**src/rtl/alu_core.sv**
```systemverilog
// alu_core -- single-cycle registered ALU.
//
// Every rising clock edge captures the result of the operation chosen by sel
// on operands A and B. There is no handshake: one result per cycle, always
// valid one cycle after its inputs are presented.
//
// Ports
//   clock    : single clock, all state changes on its rising edge
//   reset_n  : synchronous active-low reset, clears out and carry
//   A, B     : unsigned WIDTH-bit operands
//   sel      : 4-bit operation select (0..15, see case table below)
//   out      : registered WIDTH-bit result, truncated to the low WIDTH bits
//   carry    : registered carry-out of A+B, produced for every sel value
module alu_core #(
    parameter int WIDTH = 5
) (
    input  logic             clock,
    input  logic             reset_n,
    input  logic [WIDTH-1:0] A,
    input  logic [WIDTH-1:0] B,
    input  logic [3:0]       sel,
    output logic [WIDTH-1:0] out,
    output logic             carry
);

    localparam logic [WIDTH-1:0] ALL_ONES = '1;
    localparam logic [WIDTH-1:0] ZERO     = '0;

    // Widened sum: its top bit is the carry flag whatever sel is, so the
    // adder feeds both the sel=0 result and the carry register.
    logic [WIDTH:0]   sum;
    logic [WIDTH-1:0] diff;
    logic [WIDTH-1:0] prod;
    logic [WIDTH-1:0] quot;
    logic [WIDTH-1:0] res;

    assign sum  = {1'b0, A} + {1'b0, B};
    assign diff = A - B;              // wraps modulo 2^WIDTH
    assign prod = A * B;              // low WIDTH bits of the product
    // Division by zero saturates to all ones instead of being undefined.
    assign quot = (B == ZERO) ? ALL_ONES : (A / B);

    always_comb begin
        res = ZERO;
        unique case (sel)
            4'd0:  res = sum[WIDTH-1:0];
            4'd1:  res = diff;
            4'd2:  res = prod;
            4'd3:  res = quot;
            4'd4:  res = {A[WIDTH-2:0], 1'b0};
            4'd5:  res = {1'b0, A[WIDTH-1:1]};
            4'd6:  res = {A[WIDTH-2:0], A[WIDTH-1]};
            4'd7:  res = {A[0], A[WIDTH-1:1]};
            4'd8:  res = A & B;
            4'd9:  res = A | B;
            4'd10: res = A ^ B;
            4'd11: res = ~(A | B);
            4'd12: res = ~(A & B);
            4'd13: res = ~(A ^ B);
            4'd14: res = {{(WIDTH-1){1'b0}}, (A > B)};
            4'd15: res = {{(WIDTH-1){1'b0}}, (A == B)};
            default: res = ZERO;
        endcase
    end

    always_ff @(posedge clock) begin
        if (!reset_n) begin
            out   <= ZERO;
            carry <= 1'b0;
        end else begin
            out   <= res;
            carry <= sum[WIDTH];
        end
    end

endmodule

```
**config.mk**
```make
export PLATFORM = ihp-sg13g2
export DESIGN_NAME = alu_core
export DESIGN_NICKNAME = d
export VERILOG_FILES = /design/src/rtl/alu_core.sv
export SDC_FILE = /design/constraint.sdc
export NUM_CORES = 1
export LEC_CHECK = 0
export ABC_CLOCK_PERIOD_IN_PS = 3000
export BUFFER_PORTS_ARGS = -buffer_cell sg13g2_buf_2
export CORE_UTILIZATION = 30
export CTS_CLUSTER_SIZE = 6
export DETAILED_ROUTE_END_ITERATION = 6
export HOLD_SLACK_MARGIN = 0.12
export PLACE_DENSITY = 0.41
export SYNTH_ARGS = -nofsm -noshare
export SYNTH_HDL_FRONTEND = slang
export SYNTH_SLANG_ARGS = --single-unit
```
**constraint.sdc**
```tcl
create_clock -name clock -period 3 [get_ports clock]
set_input_delay 0.15 -clock clock [delete_from_list [all_inputs] [get_ports clock]]
set_output_delay 0.15 -clock clock [all_outputs]
set_load 0.02 [all_outputs]
```
[After elaboration in Yosys (flattened, before gate mapping)]
Index checks and enable logic that the tools add are counted.
Operators by class
  add/subtract/negate cells: 2
  multiply operators: 1
  div/mod/pow operators: 1
  magnitude comparators: 1
  eq/ne operators: 16
  multiplexer cells: 2
  bitwise gates (word level): 6
  reduce and logical (&&, ||, !) cells: 2
Operator list (number)
  5-bit one-hot mux with 16 select lines: 1
  4-bit equality test, second input constant: 8
  4-bit by 3-bit equality test with 1-bit output, second input constant: 4
  5-bit NOT: 3
  4-bit by 2-bit equality test with 1-bit output, second input constant: 2
  5-bit by 5-bit adder with 6-bit output: 1
  5-bit AND: 1
  5-bit by 5-bit divider with 5-bit output: 1
  5-bit equality test: 1
  5-bit > comparator: 1
  5-bit logical NOT: 1
  5-bit by 5-bit multiplier with 5-bit output: 1
  5-bit two-way mux: 1
  5-bit OR: 1
  5-bit subtractor: 1
  5-bit XOR: 1
  4-bit by 1-bit equality test with 1-bit output, second input constant: 1
  4-bit logical NOT: 1
Word-level totals
  register bits after elaboration: 6
  output and inout bits: 6
  logic and storage cells: 33

[Longest topological paths before layout]
Gate-level depths: netlist (run 1).
  depth in word-level cells: 3
  gate-level depth with buffers: 13
  mapped depth without buffers: 10

[Worst setup path after synthesis (run 1)]
Ideal clock, no wire load.
  path kind: in2reg
  from: input B[3]
  to: register out[0]
  setup time: 0.130 ns
  arrival time: 1.480 ns
  setup slack: 1.391 ns
  stages: 13
  path buffers: 3
  path through: buf_8 > nor3_2 > nand3_1 > buf_4 > and3_1 > a221oi_1 > buf_4 > nand4_1 > nand3_1 > and4_1 > nor4_1 > o21ai_1 > nand3_1
On the way
  longest elaborated chain between the ends: 3
  elaborated cells between the ends (all ways): 6
  those cells by class: div (1); order compare (1); eq/ne (1); mux (2); reduce/logical (1)
Ends and longest elaborated chain
  start, declared: line 20  | input logic [WIDTH-1:0] B,
  5-bit by 5-bit divider with 5-bit output or 5-bit logical NOT (tied branches): line 41  | assign quot = (B == ZERO) ? ALL_ONES : (A / B);
  5-bit two-way mux: line 41
  5-bit one-hot mux with 16 select lines (*): line 45  | unique case (sel)
  end signal, assigned: line 71  | out <= res;
  end, declared: line 22  | output logic [WIDTH-1:0] out,
Every way passes the cells marked *; elsewhere a longest branch is shown, timed or not.
A chain may end at the register's enable or synchronous reset.

[Worst setup path after layout (run 1)]
Ends and elaborated chain as after synthesis.

==> impl_metrics.json, run 1 <==
{
  "fin_crit_sh_pct": 71.3,
  "ctsHoldBuffers": 0,
  "rsz0062_at_grt": "false",
  "antenna_found_initial": 0,
  "cts_sinks": 6,
  "power-per-cell-area_mw_per_mm2": 96.9,
  "critPathRequiredTime_ps": 3030,
  "cp.arrival_ps": 2170,
  "timing.setup.tns_ps": 0,
  "cts_max_level": 1,
  "antenna_cells": 0,
  "synthesis.area_mm2": 0.00401,
  "setup_violations": 0,
  "crit_fanout": 8,
  "yosysSeqAreaShare_pct": 7.33,
  "ir_drop_mv": 3.13,
  "postSynthCellCount": 385,
  "die_x_um": 151,
  "clk_pin_slew_ps": 30,
  "drc": 0,
  "detail_route.wl_per_cell_um": 27.2,
  "final_nets": 430,
  "dr.pass1.iters": 4,
  "cts_resized": 0,
  "grt.overflow.total": 0,
  "gp_congestion": 0.491,
  "run_status": "completed",
  "grt_util_metal3_pct": 10.8,
  "die_h_um": 151,
  "core_area_mm2": 0.0131,
  "use_metal4_pct": 0.163,
  "start_util_pct": 30.7,
  "post-cts-setup-buffers": 0,
  "synthTopCellsByArea": "a21oi_1, nand2_1, dfrbpq_1",
  "gr-usage-all-layers_pct": 6.73,
  "crit_path_frequent_cell": "nand3_1",
  "fill_cells": 947,
  "cp-start-kind": "input port",
  "vias": 2837,
  "drt_iter0_drc": 183,
  "finalCriticalPeriod_ps": 2140,
  "drive_above_1_share_pct": 8.25,
  "avgViaCountPerCell": 6.89,
  "slowest_delay_ps": 460,
  "worstSetupPathType": "in2reg",
  "dieArea_mm2": 0.0227,
  "layout_common_cells": "nand2_1, a21oi_1, nor2_1, buf_1, o21ai_1",
  "tap_cells": 0,
  "whs_path_depth": 2,
  "slew_violations": 0,
  "synth-warning-count": 1,
  "port_buffers": 21,
  "metal2_usage_pct": 16.6,
  "p_leak_nw": 559,
  "grt_pass1_vias": 2748,
  "startpoint": "B[3]",
  "ys_ff_latch": 6,
  "grt_max_degree": 9,
  "routed_wl_um": 11200,
  "hold_viol": 0,
  "worst-slew-pin-transition_ps": 541,
  "regArea_um2": 294,
  "place_hpwl_um": 9280,
  "io_pins": 22,
  "synth_area_leader_cell": "a21oi_1",
  "synth_cell_types": 37,
  "fmax_mhz": 467,
  "top_usage_layer": "Metal2",
  "grt_pass1_wl_um": 17700,
  "layout.cells.most_common": "nand2_1",
  "power_mw": 0.402,
  "synth_top_area_share_pct": 8.37,
  "multiInputGateArea_mm2": 0.00322,
  "crit_end": "out[0]",
  "postRouteAntennaNets": 0,
  "slew_headroom_pct": 78.4,
  "cp-end-kind": "register",
  "area_delta_synth_final_pct": 3.48,
  "root_buffer": "buf_4",
  "rows": 30,
  "syn_area_per_cell_um2": 10.4,
  "crit_path_top_delay_cell": "a221oi_1",
  "cts_tree": "done",
  "drv_fanout": 0,
  "cts_buffers": 3,
  "clk_path_buf_depth": 2,
  "crit_chain": "buf_2 > buf_1 > nor3_2 > nand3_1 > and3_1 > a221oi_1 > nand4_1 > nand3_1 > and4_1 > nor4_1 > o21ai_1 > nand3_1",
  "drv_cap": 0,
  "hold_path.class": "in2reg"
}
==> synthesized netlist by cell type <==
| cell type | number |
|---|---|
| inv_1 | 15 |
| nor4_2 | 1 |
| xor2_1 | 9 |
| buf_4 | 5 |
| nand3b_1 | 4 |
| dfrbpq_1 | 6 |
| nand2b_2 | 1 |
| a22oi_1 | 12 |
| nor3_1 | 14 |
| or4_1 | 2 |
| and2_1 | 8 |
| buf_1 | 20 |
| a21oi_1 | 37 |
| a21oi_2 | 2 |
| nor2_2 | 1 |
| nand3_1 | 23 |
| buf_8 | 4 |
| nor2_1 | 35 |
| nor2b_2 | 2 |
| buf_2 | 8 |
| nor4_1 | 4 |
| o21ai_1 | 30 |
| inv_2 | 1 |
| xnor2_1 | 14 |
| a221oi_1 | 20 |
| inv_4 | 1 |
| nand2_1 | 44 |
| a21o_1 | 9 |
| and3_1 | 5 |
| tiehi | 1 |
| nand4_1 | 10 |
| nor3_2 | 1 |
| and4_1 | 3 |
| nor2b_1 | 9 |
| nand2b_1 | 16 |
| or2_1 | 7 |
| mux2_1 | 1 |
==> kinds of logic (layout without fill, tap and decap cells) <==
| logic type | after synthesis | in the layout | synth area share, % |
|---|---|---|---|
| compound gates | 110 | 110 | 29.2 |
| xor+xnor | 23 | 23 | 8.33 |
| buf+inv | 54 | 76 | 12.1 |
| flops | 6 | 6 | 7.33 |
| mux | 1 | 1 | 0.453 |
| other cells | 1 | 6 | 0.181 |
| simple gates | 190 | 190 | 42.4 |
==> power breakdown <==
part	total (mW)	internal, mW	switching, mW
Combinational	0.228	0.0841	0.144
Sequential	0.120	0.119	0.00118
Clock	0.0537	0.0363	0.0169
==> flip-flops by register name, summed over array words and instances (netlist names) <==
| name | cells |
|---|---|
| carry | 1 |
| out | 5 |
==> critical path: cells and delay by family <==
kind	cells	cell delay, ps
simple gates	8	1230
compound gates	2	550
buf+inv	2	220
==> metrics by stage <==
| stage | setup slack, ps | utilization [%] | hold slack (ps) | cell area (um2) | instances |
|---|---|---|---|---|---|
| after floorplan | 1390 | - | 237 | 4050 | 390 |
| final | 861 | 31.8 | 167 | 4150 | 412 |
| after global routing | 619 | 31.8 | 174 | 4150 | 412 |
| after CTS | 886 | 31.8 | 168 | 4150 | 412 |
| after detailed placement | 714 | 31.4 | 333 | 4110 | 409 |
| after global placement | 808 | 31.4 | 341 | 4110 | 409 |
==> worst min-delay path by stage <==
| stage | endpoint | slack (ps) | start |
|---|---|---|---|
| floorplan | out[3] | 240 | reset_n |
| CTS | out[3] | 170 | reset_n |
| global placement | out[3] | 340 | reset_n |
| detailed placement | out[3] | 330 | reset_n |
| global route | out[3] | 170 | reset_n |
| finish | out[3] | 170 | reset_n |
==> cell type report <==
type / instances / share of cell area, %
Multi-Input combinational cell: 324 / 77.7
Tie cell: 6 / 1.05
Clock buffer: 3 / 1.05
Timing Repair Buffer: 56 / 10.7
Sequential cell: 6 / 7.08
Inverter: 17 / 2.40
==> routing by layer <==
layer | wire (um) | part of all wire (%)
Metal5 | 0 | 0
Metal4 | 585 | 5.2
Metal3 | 5130 | 46
Metal2 | 5490 | 49
Note: power is estimated with default switching activity, not from simulation.
==> inputs of run 2 (changes only) <==
- ABC_CLOCK_PERIOD_IN_PS: 3000 -> 1850
- PLACE_DENSITY: 0.41 -> 0.43
- clock period: 3 -> 1.85 ns (I/O delays scaled with it)
==> run 2 against run 1 <==
Against the previous run: sequential power is 62% higher; combinational power is 72% higher; die area stayed put; wire length is 0.54% lower; via count is 0.74% higher; flip-flop and latch count stayed put.
==> impl_metrics.json, run 2 (synthesized netlist as in run 1, its figures left out) <==
{
  "largest_reg_flops": 5,
  "clkPwrFrac_pct": 13.2,
  "p_leak_nw": 544,
  "placed_area_mm2": 0.00439,
  "ir_drop_mv": 2.52,
  "rows": 30,
  "fmax_mhz": 599,
  "core_area_mm2": 0.0131,
  "timing.setup.tns_ps": 0,
  "worst-slew-pin-transition_ps": 284,
  "routed_wl_um": 11100,
  "power.net_switching_mw": 0.270,
  "drv_fanout": 0,
  "hold_ws_ps": 206,
  "setup_violations": 0,
  "min_from": "A[4]",
  "drive_above_1_share_pct": 10.3,
  "detail_route.wl_per_cell_um": 24.9,
  "post-cts-setup-buffers": 0,
  "antenna_cells": 0,
  "gr-usage-all-layers_pct": 6.87,
  "clk_path_buf_depth": 2,
  "place_hpwl_um": 9370,
  "avgViaCountPerCell": 6.39,
  "cp-end-kind": "register",
  "finalCriticalPeriod_ps": 1670,
  "hold_path.class": "in2reg",
  "port_buffers": 21,
  "root_buffer": "buf_4",
  "ctsHoldBuffers": 1,
  "grt_pass1_vias": 3049,
  "holdPathEnd": "carry",
  "dieArea_mm2": 0.0227,
  "rsz0062_at_grt": "false",
  "die_x_um": 151,
  "regMostFlops": "out",
  "drv_cap": 0,
  "gp_congestion": 0.484,
  "vias": 2858,
  "layout.cells.most_common": "buf_1",
  "area_delta_synth_final_pct": 11.0,
  "start_util_pct": 30.7,
  "hold_viol": 0,
  "layout_common_cells": "buf_1, nand2_1, a21oi_1",
  "cts_resized": 0,
  "finalWorstSetupSlack_ps": 181,
  "critPathRequiredTime_ps": 1890,
  "dp_slack_ps": 44.6,
  "fin_crit_sh_pct": 90.2,
  "grt_pass1_wl_um": 18300,
  "cts_tree": "done",
  "worstSetupPathType": "in2reg",
  "antenna_found_initial": 0,
  "reg.largest.list": "out: 5 flops, carry: 1 flops",
  "swShare_pct": 39.8,
  "final_nets": 465,
  "clk_pin_slew_ps": 30,
  "grt.overflow.total": 0,
  "run_status": "completed",
  "drc": 0,
  "internal_power_mw": 0.407,
  "tap_cells": 0,
  "cts_sinks": 6,
  "drt_iter0_drc": 186,
  "grt_max_degree": 9,
  "finalNonFillerCells": 447,
  "cts_buffers": 3,
  "postRouteAntennaNets": 0,
  "io_pins": 22,
  "cp.arrival_ps": 1710,
  "cp-start-kind": "input port",
  "power_mw": 0.677,
  "dp_cells": 443,
  "power-per-cell-area_mw_per_mm2": 152,
  "p_comb_share_pct": 58.1,
  "final_cell_area_mm2": 0.00445,
  "seqPwrFrac_pct": 28.8,
  "crit_fanout": 8,
  "slew_violations": 0,
  "die_h_um": 151,
  "cts_max_level": 1,
  "post-route-util_pct": 34.1,
  "slew_headroom_pct": 88.7,
  "whs_path_depth": 3,
  "dr.pass1.iters": 4
}
[run 2: cell count changes in the layout (fill, tap and decap cells not counted), sizes merged]
cell         delta
buf            +34
dlygate4sd3     +1
[run 2: final cells by class]
| type | instances | area, um2 |
|---|---|---|
| clock buffer | 3 | 43.5 |
| tie | 6 | 43.5 |
| sequential | 6 | 294 |
| timing repair buffer | 91 | 744 |
| inverter | 17 | 99.8 |
| fill | 938 | 8610 |
| multi-input combinational | 324 | 3220 |
[run 2: routing by layer]
layer	vias up	track usage [%]	wire (um)
Metal5	-	0	0
Metal2	1303	16.1	5350
Metal4	0	0	458
Metal3	70	11.8	5340
Metal1	1485	-	-
[run 2: worst max path at each step]
stage               start  endpoint  slack, ps  cells after the start
floorplan            B[3]    out[0]        300                     13
global placement     B[0]    out[0]         50                     13
detailed placement   B[0]    out[0]         40                     13
CTS                  B[0]    out[0]        210                     13
global route         B[3]    out[0]         10                     12
finish               B[0]    out[0]        180                     13
[run 2: power groups by stage]
| stage | clock, mW | sequential, mW | combinational, mW |
|---|---|---|---|
| CTS | 0.0922 | 0.195 | 0.393 |
| finish | 0.0892 | 0.195 | 0.393 |
| floorplan | 0 | 0.205 | 0.271 |
| global route | 0.100 | 0.196 | 0.441 |
| detailed placement | 0 | 0.197 | 0.391 |
| global placement | 0 | 0.196 | 0.393 |
[run 2: critical path, stage by stage]
cell and delay [ps]:
buf_2 90, buf_2 120, buf_2 130, xor2_1 120
nor4_1 170, and3_1 170, a221oi_1 70, and4_1 140
a221oi_1 160, o21ai_1 120, nor4_1 180, o21ai_1 90
nand3_1 40
==> inputs of run 3 (changes only) <==
- CORE_MARGIN: unset -> 22
==> run 3 against run 2 <==
Against the previous run: utilization is 0.32 points higher; setup slack worse by 4.0 ps; worst hold slack worse by 5.0 ps; clock power is 2.4% lower; fmax is 0.24% lower; cell count is 1.3% higher; global-route usage is 0.88 points lower; sequential power hardly changed; largest cell class unchanged; highest routed layer unchanged.
==> impl_metrics.json, run 3 (synthesized netlist as in run 1, its figures left out) <==
{
  "cp-start-kind": "input port",
  "vias": 2929,
  "gp_congestion": 0.485,
  "die_x_um": 160,
  "dieArea_mm2": 0.0255,
  "dr.pass1.iters": 4,
  "drv_fanout": 0,
  "cp-end-kind": "register",
  "grt_pass1_wl_um": 18400,
  "largest_reg_flops": 5,
  "worst-slew-pin-transition_ps": 294,
  "p_leak_nw": 541,
  "cts_max_level": 1,
  "cts_sinks": 6,
  "grt_pass1_vias": 2990,
  "cp_num_buf_inv": 3,
  "routed_wl_um": 11300,
  "core_area_mm2": 0.0131,
  "layout.cells.most_common": "buf_1",
  "reg.largest.list": "out: 5 flops, carry: 1 flops",
  "slew_headroom_pct": 88.3,
  "hold_viol": 0,
  "port_buffers": 21,
  "drt-metal2-wl_um": 5170,
  "timing.setup.tns_ps": 0,
  "area_delta_synth_final_pct": 12.0,
  "antenna_cells": 0,
  "crit_fanout": 8,
  "cts_buffers": 3,
  "drc": 0,
  "clk_pin_slew_ps": 30,
  "tap_cells": 0,
  "hold_path.class": "in2reg",
  "place_hpwl_um": 9570,
  "ir_drop_mv": 3.58,
  "cp.arrival_ps": 1710,
  "avgViaCountPerCell": 6.47,
  "crit_path_top_delay_cell": "nor4_1",
  "finalWorstSetupSlack_ps": 177,
  "io_pins": 22,
  "drv_cap": 0,
  "clk_path_buf_depth": 2,
  "worstSetupPathType": "in2reg",
  "gr-usage-all-layers_pct": 5.99,
  "dp_slack_ps": 24.9,
  "cts_tree": "done",
  "root_buffer": "buf_4",
  "grt.overflow.total": 0,
  "routed-wl-metal4_um": 552,
  "grt_max_degree": 9,
  "drt_iter0_drc": 173,
  "fin_crit_sh_pct": 90.4,
  "critPathRequiredTime_ps": 1890,
  "layout_common_cells": "buf_1, nand2_1, a21oi_1",
  "setup_violations": 0,
  "run_status": "completed",
  "regMostFlops": "out",
  "antenna_found_initial": 0,
  "slew_violations": 0,
  "wl_metal3_um": 5600,
  "crit_chain": "buf_2 > buf_2 > buf_2 > xor2_1 > nor4_2 > and3_1 > a221oi_1 > and4_1 > a221oi_1 > o21ai_1 > nor4_1 > o21ai_1 > nand3_1",
  "fmax_mhz": 598,
  "start_util_pct": 30.7,
  "crit_path_frequent_cell": "buf_2",
  "die_h_um": 160,
  "rsz0062_at_grt": "false",
  "detail_route.wl_per_cell_um": 25.0,
  "drive_above_1_share_pct": 9.49,
  "rows": 30,
  "power-per-cell-area_mw_per_mm2": 151,
  "final_nets": 471,
  "slowest_delay_ps": 180,
  "post-cts-setup-buffers": 0,
  "finalCriticalPeriod_ps": 1670,
  "cp_top_family": "simple AND/OR/NAND/NOR gates",
  "postRouteAntennaNets": 0
}
==> run 3: worst paths after layout <==
kind              start  endpoint  slack, ps  cells after the start
setup / recovery   B[0]    out[0]        180                     13
hold / removal     A[4]     carry        200                      3
==> run 3: through the flow <==
step | instances | util [%] | instance area (um2) | total power, mW | hold slack (ps)
after floorplan | 390 | - | 4050 | 0.476 | 179
after global placement | 449 | 33.8 | 4410 | 0.587 | 272
after detailed placement | 449 | 33.8 | 4410 | 0.586 | 275
after CTS | 453 | 34.3 | 4470 | 0.677 | 202
after global routing | 453 | 34.4 | 4490 | 0.730 | 209
final | 453 | 34.4 | 4490 | 0.678 | 202
==> run 3: final cells by class <==
| cell class | count | area (um2) |
|---|---|---|
| tie | 6 | 43.5 |
| multi-input combinational | 324 | 3240 |
| sequential | 6 | 294 |
| timing repair buffer | 97 | 769 |
| fill | 940 | 8570 |
| clock buffer | 3 | 43.5 |
| inverter | 17 | 99.8 |
==> run 3: power by group <==
part,total (mW),switching (mW),internal [mW]
Clock,0.0871,0.0277,0.0589
Sequential,0.195,0.00166,0.193
Combinational,0.396,0.241,0.155
==> run 3: metal layers <==
metal / global-route usage (%) / part of all wire, % / vias up
Metal5: 0 / 0 / -
Metal4: 0 / 4.9 / 0
Metal3: 10.3 / 49 / 75
Metal2: 14.1 / 46 / 1357
Metal1: - / - / 1497
==> run 3: timing repair <==
item                                   in CTS  in global routing
gates resized for setup                     0                  2
endpoints found under the hold margin       1                  0
setup endpoints to repair                   0                  1
hold buffers                                1                  0
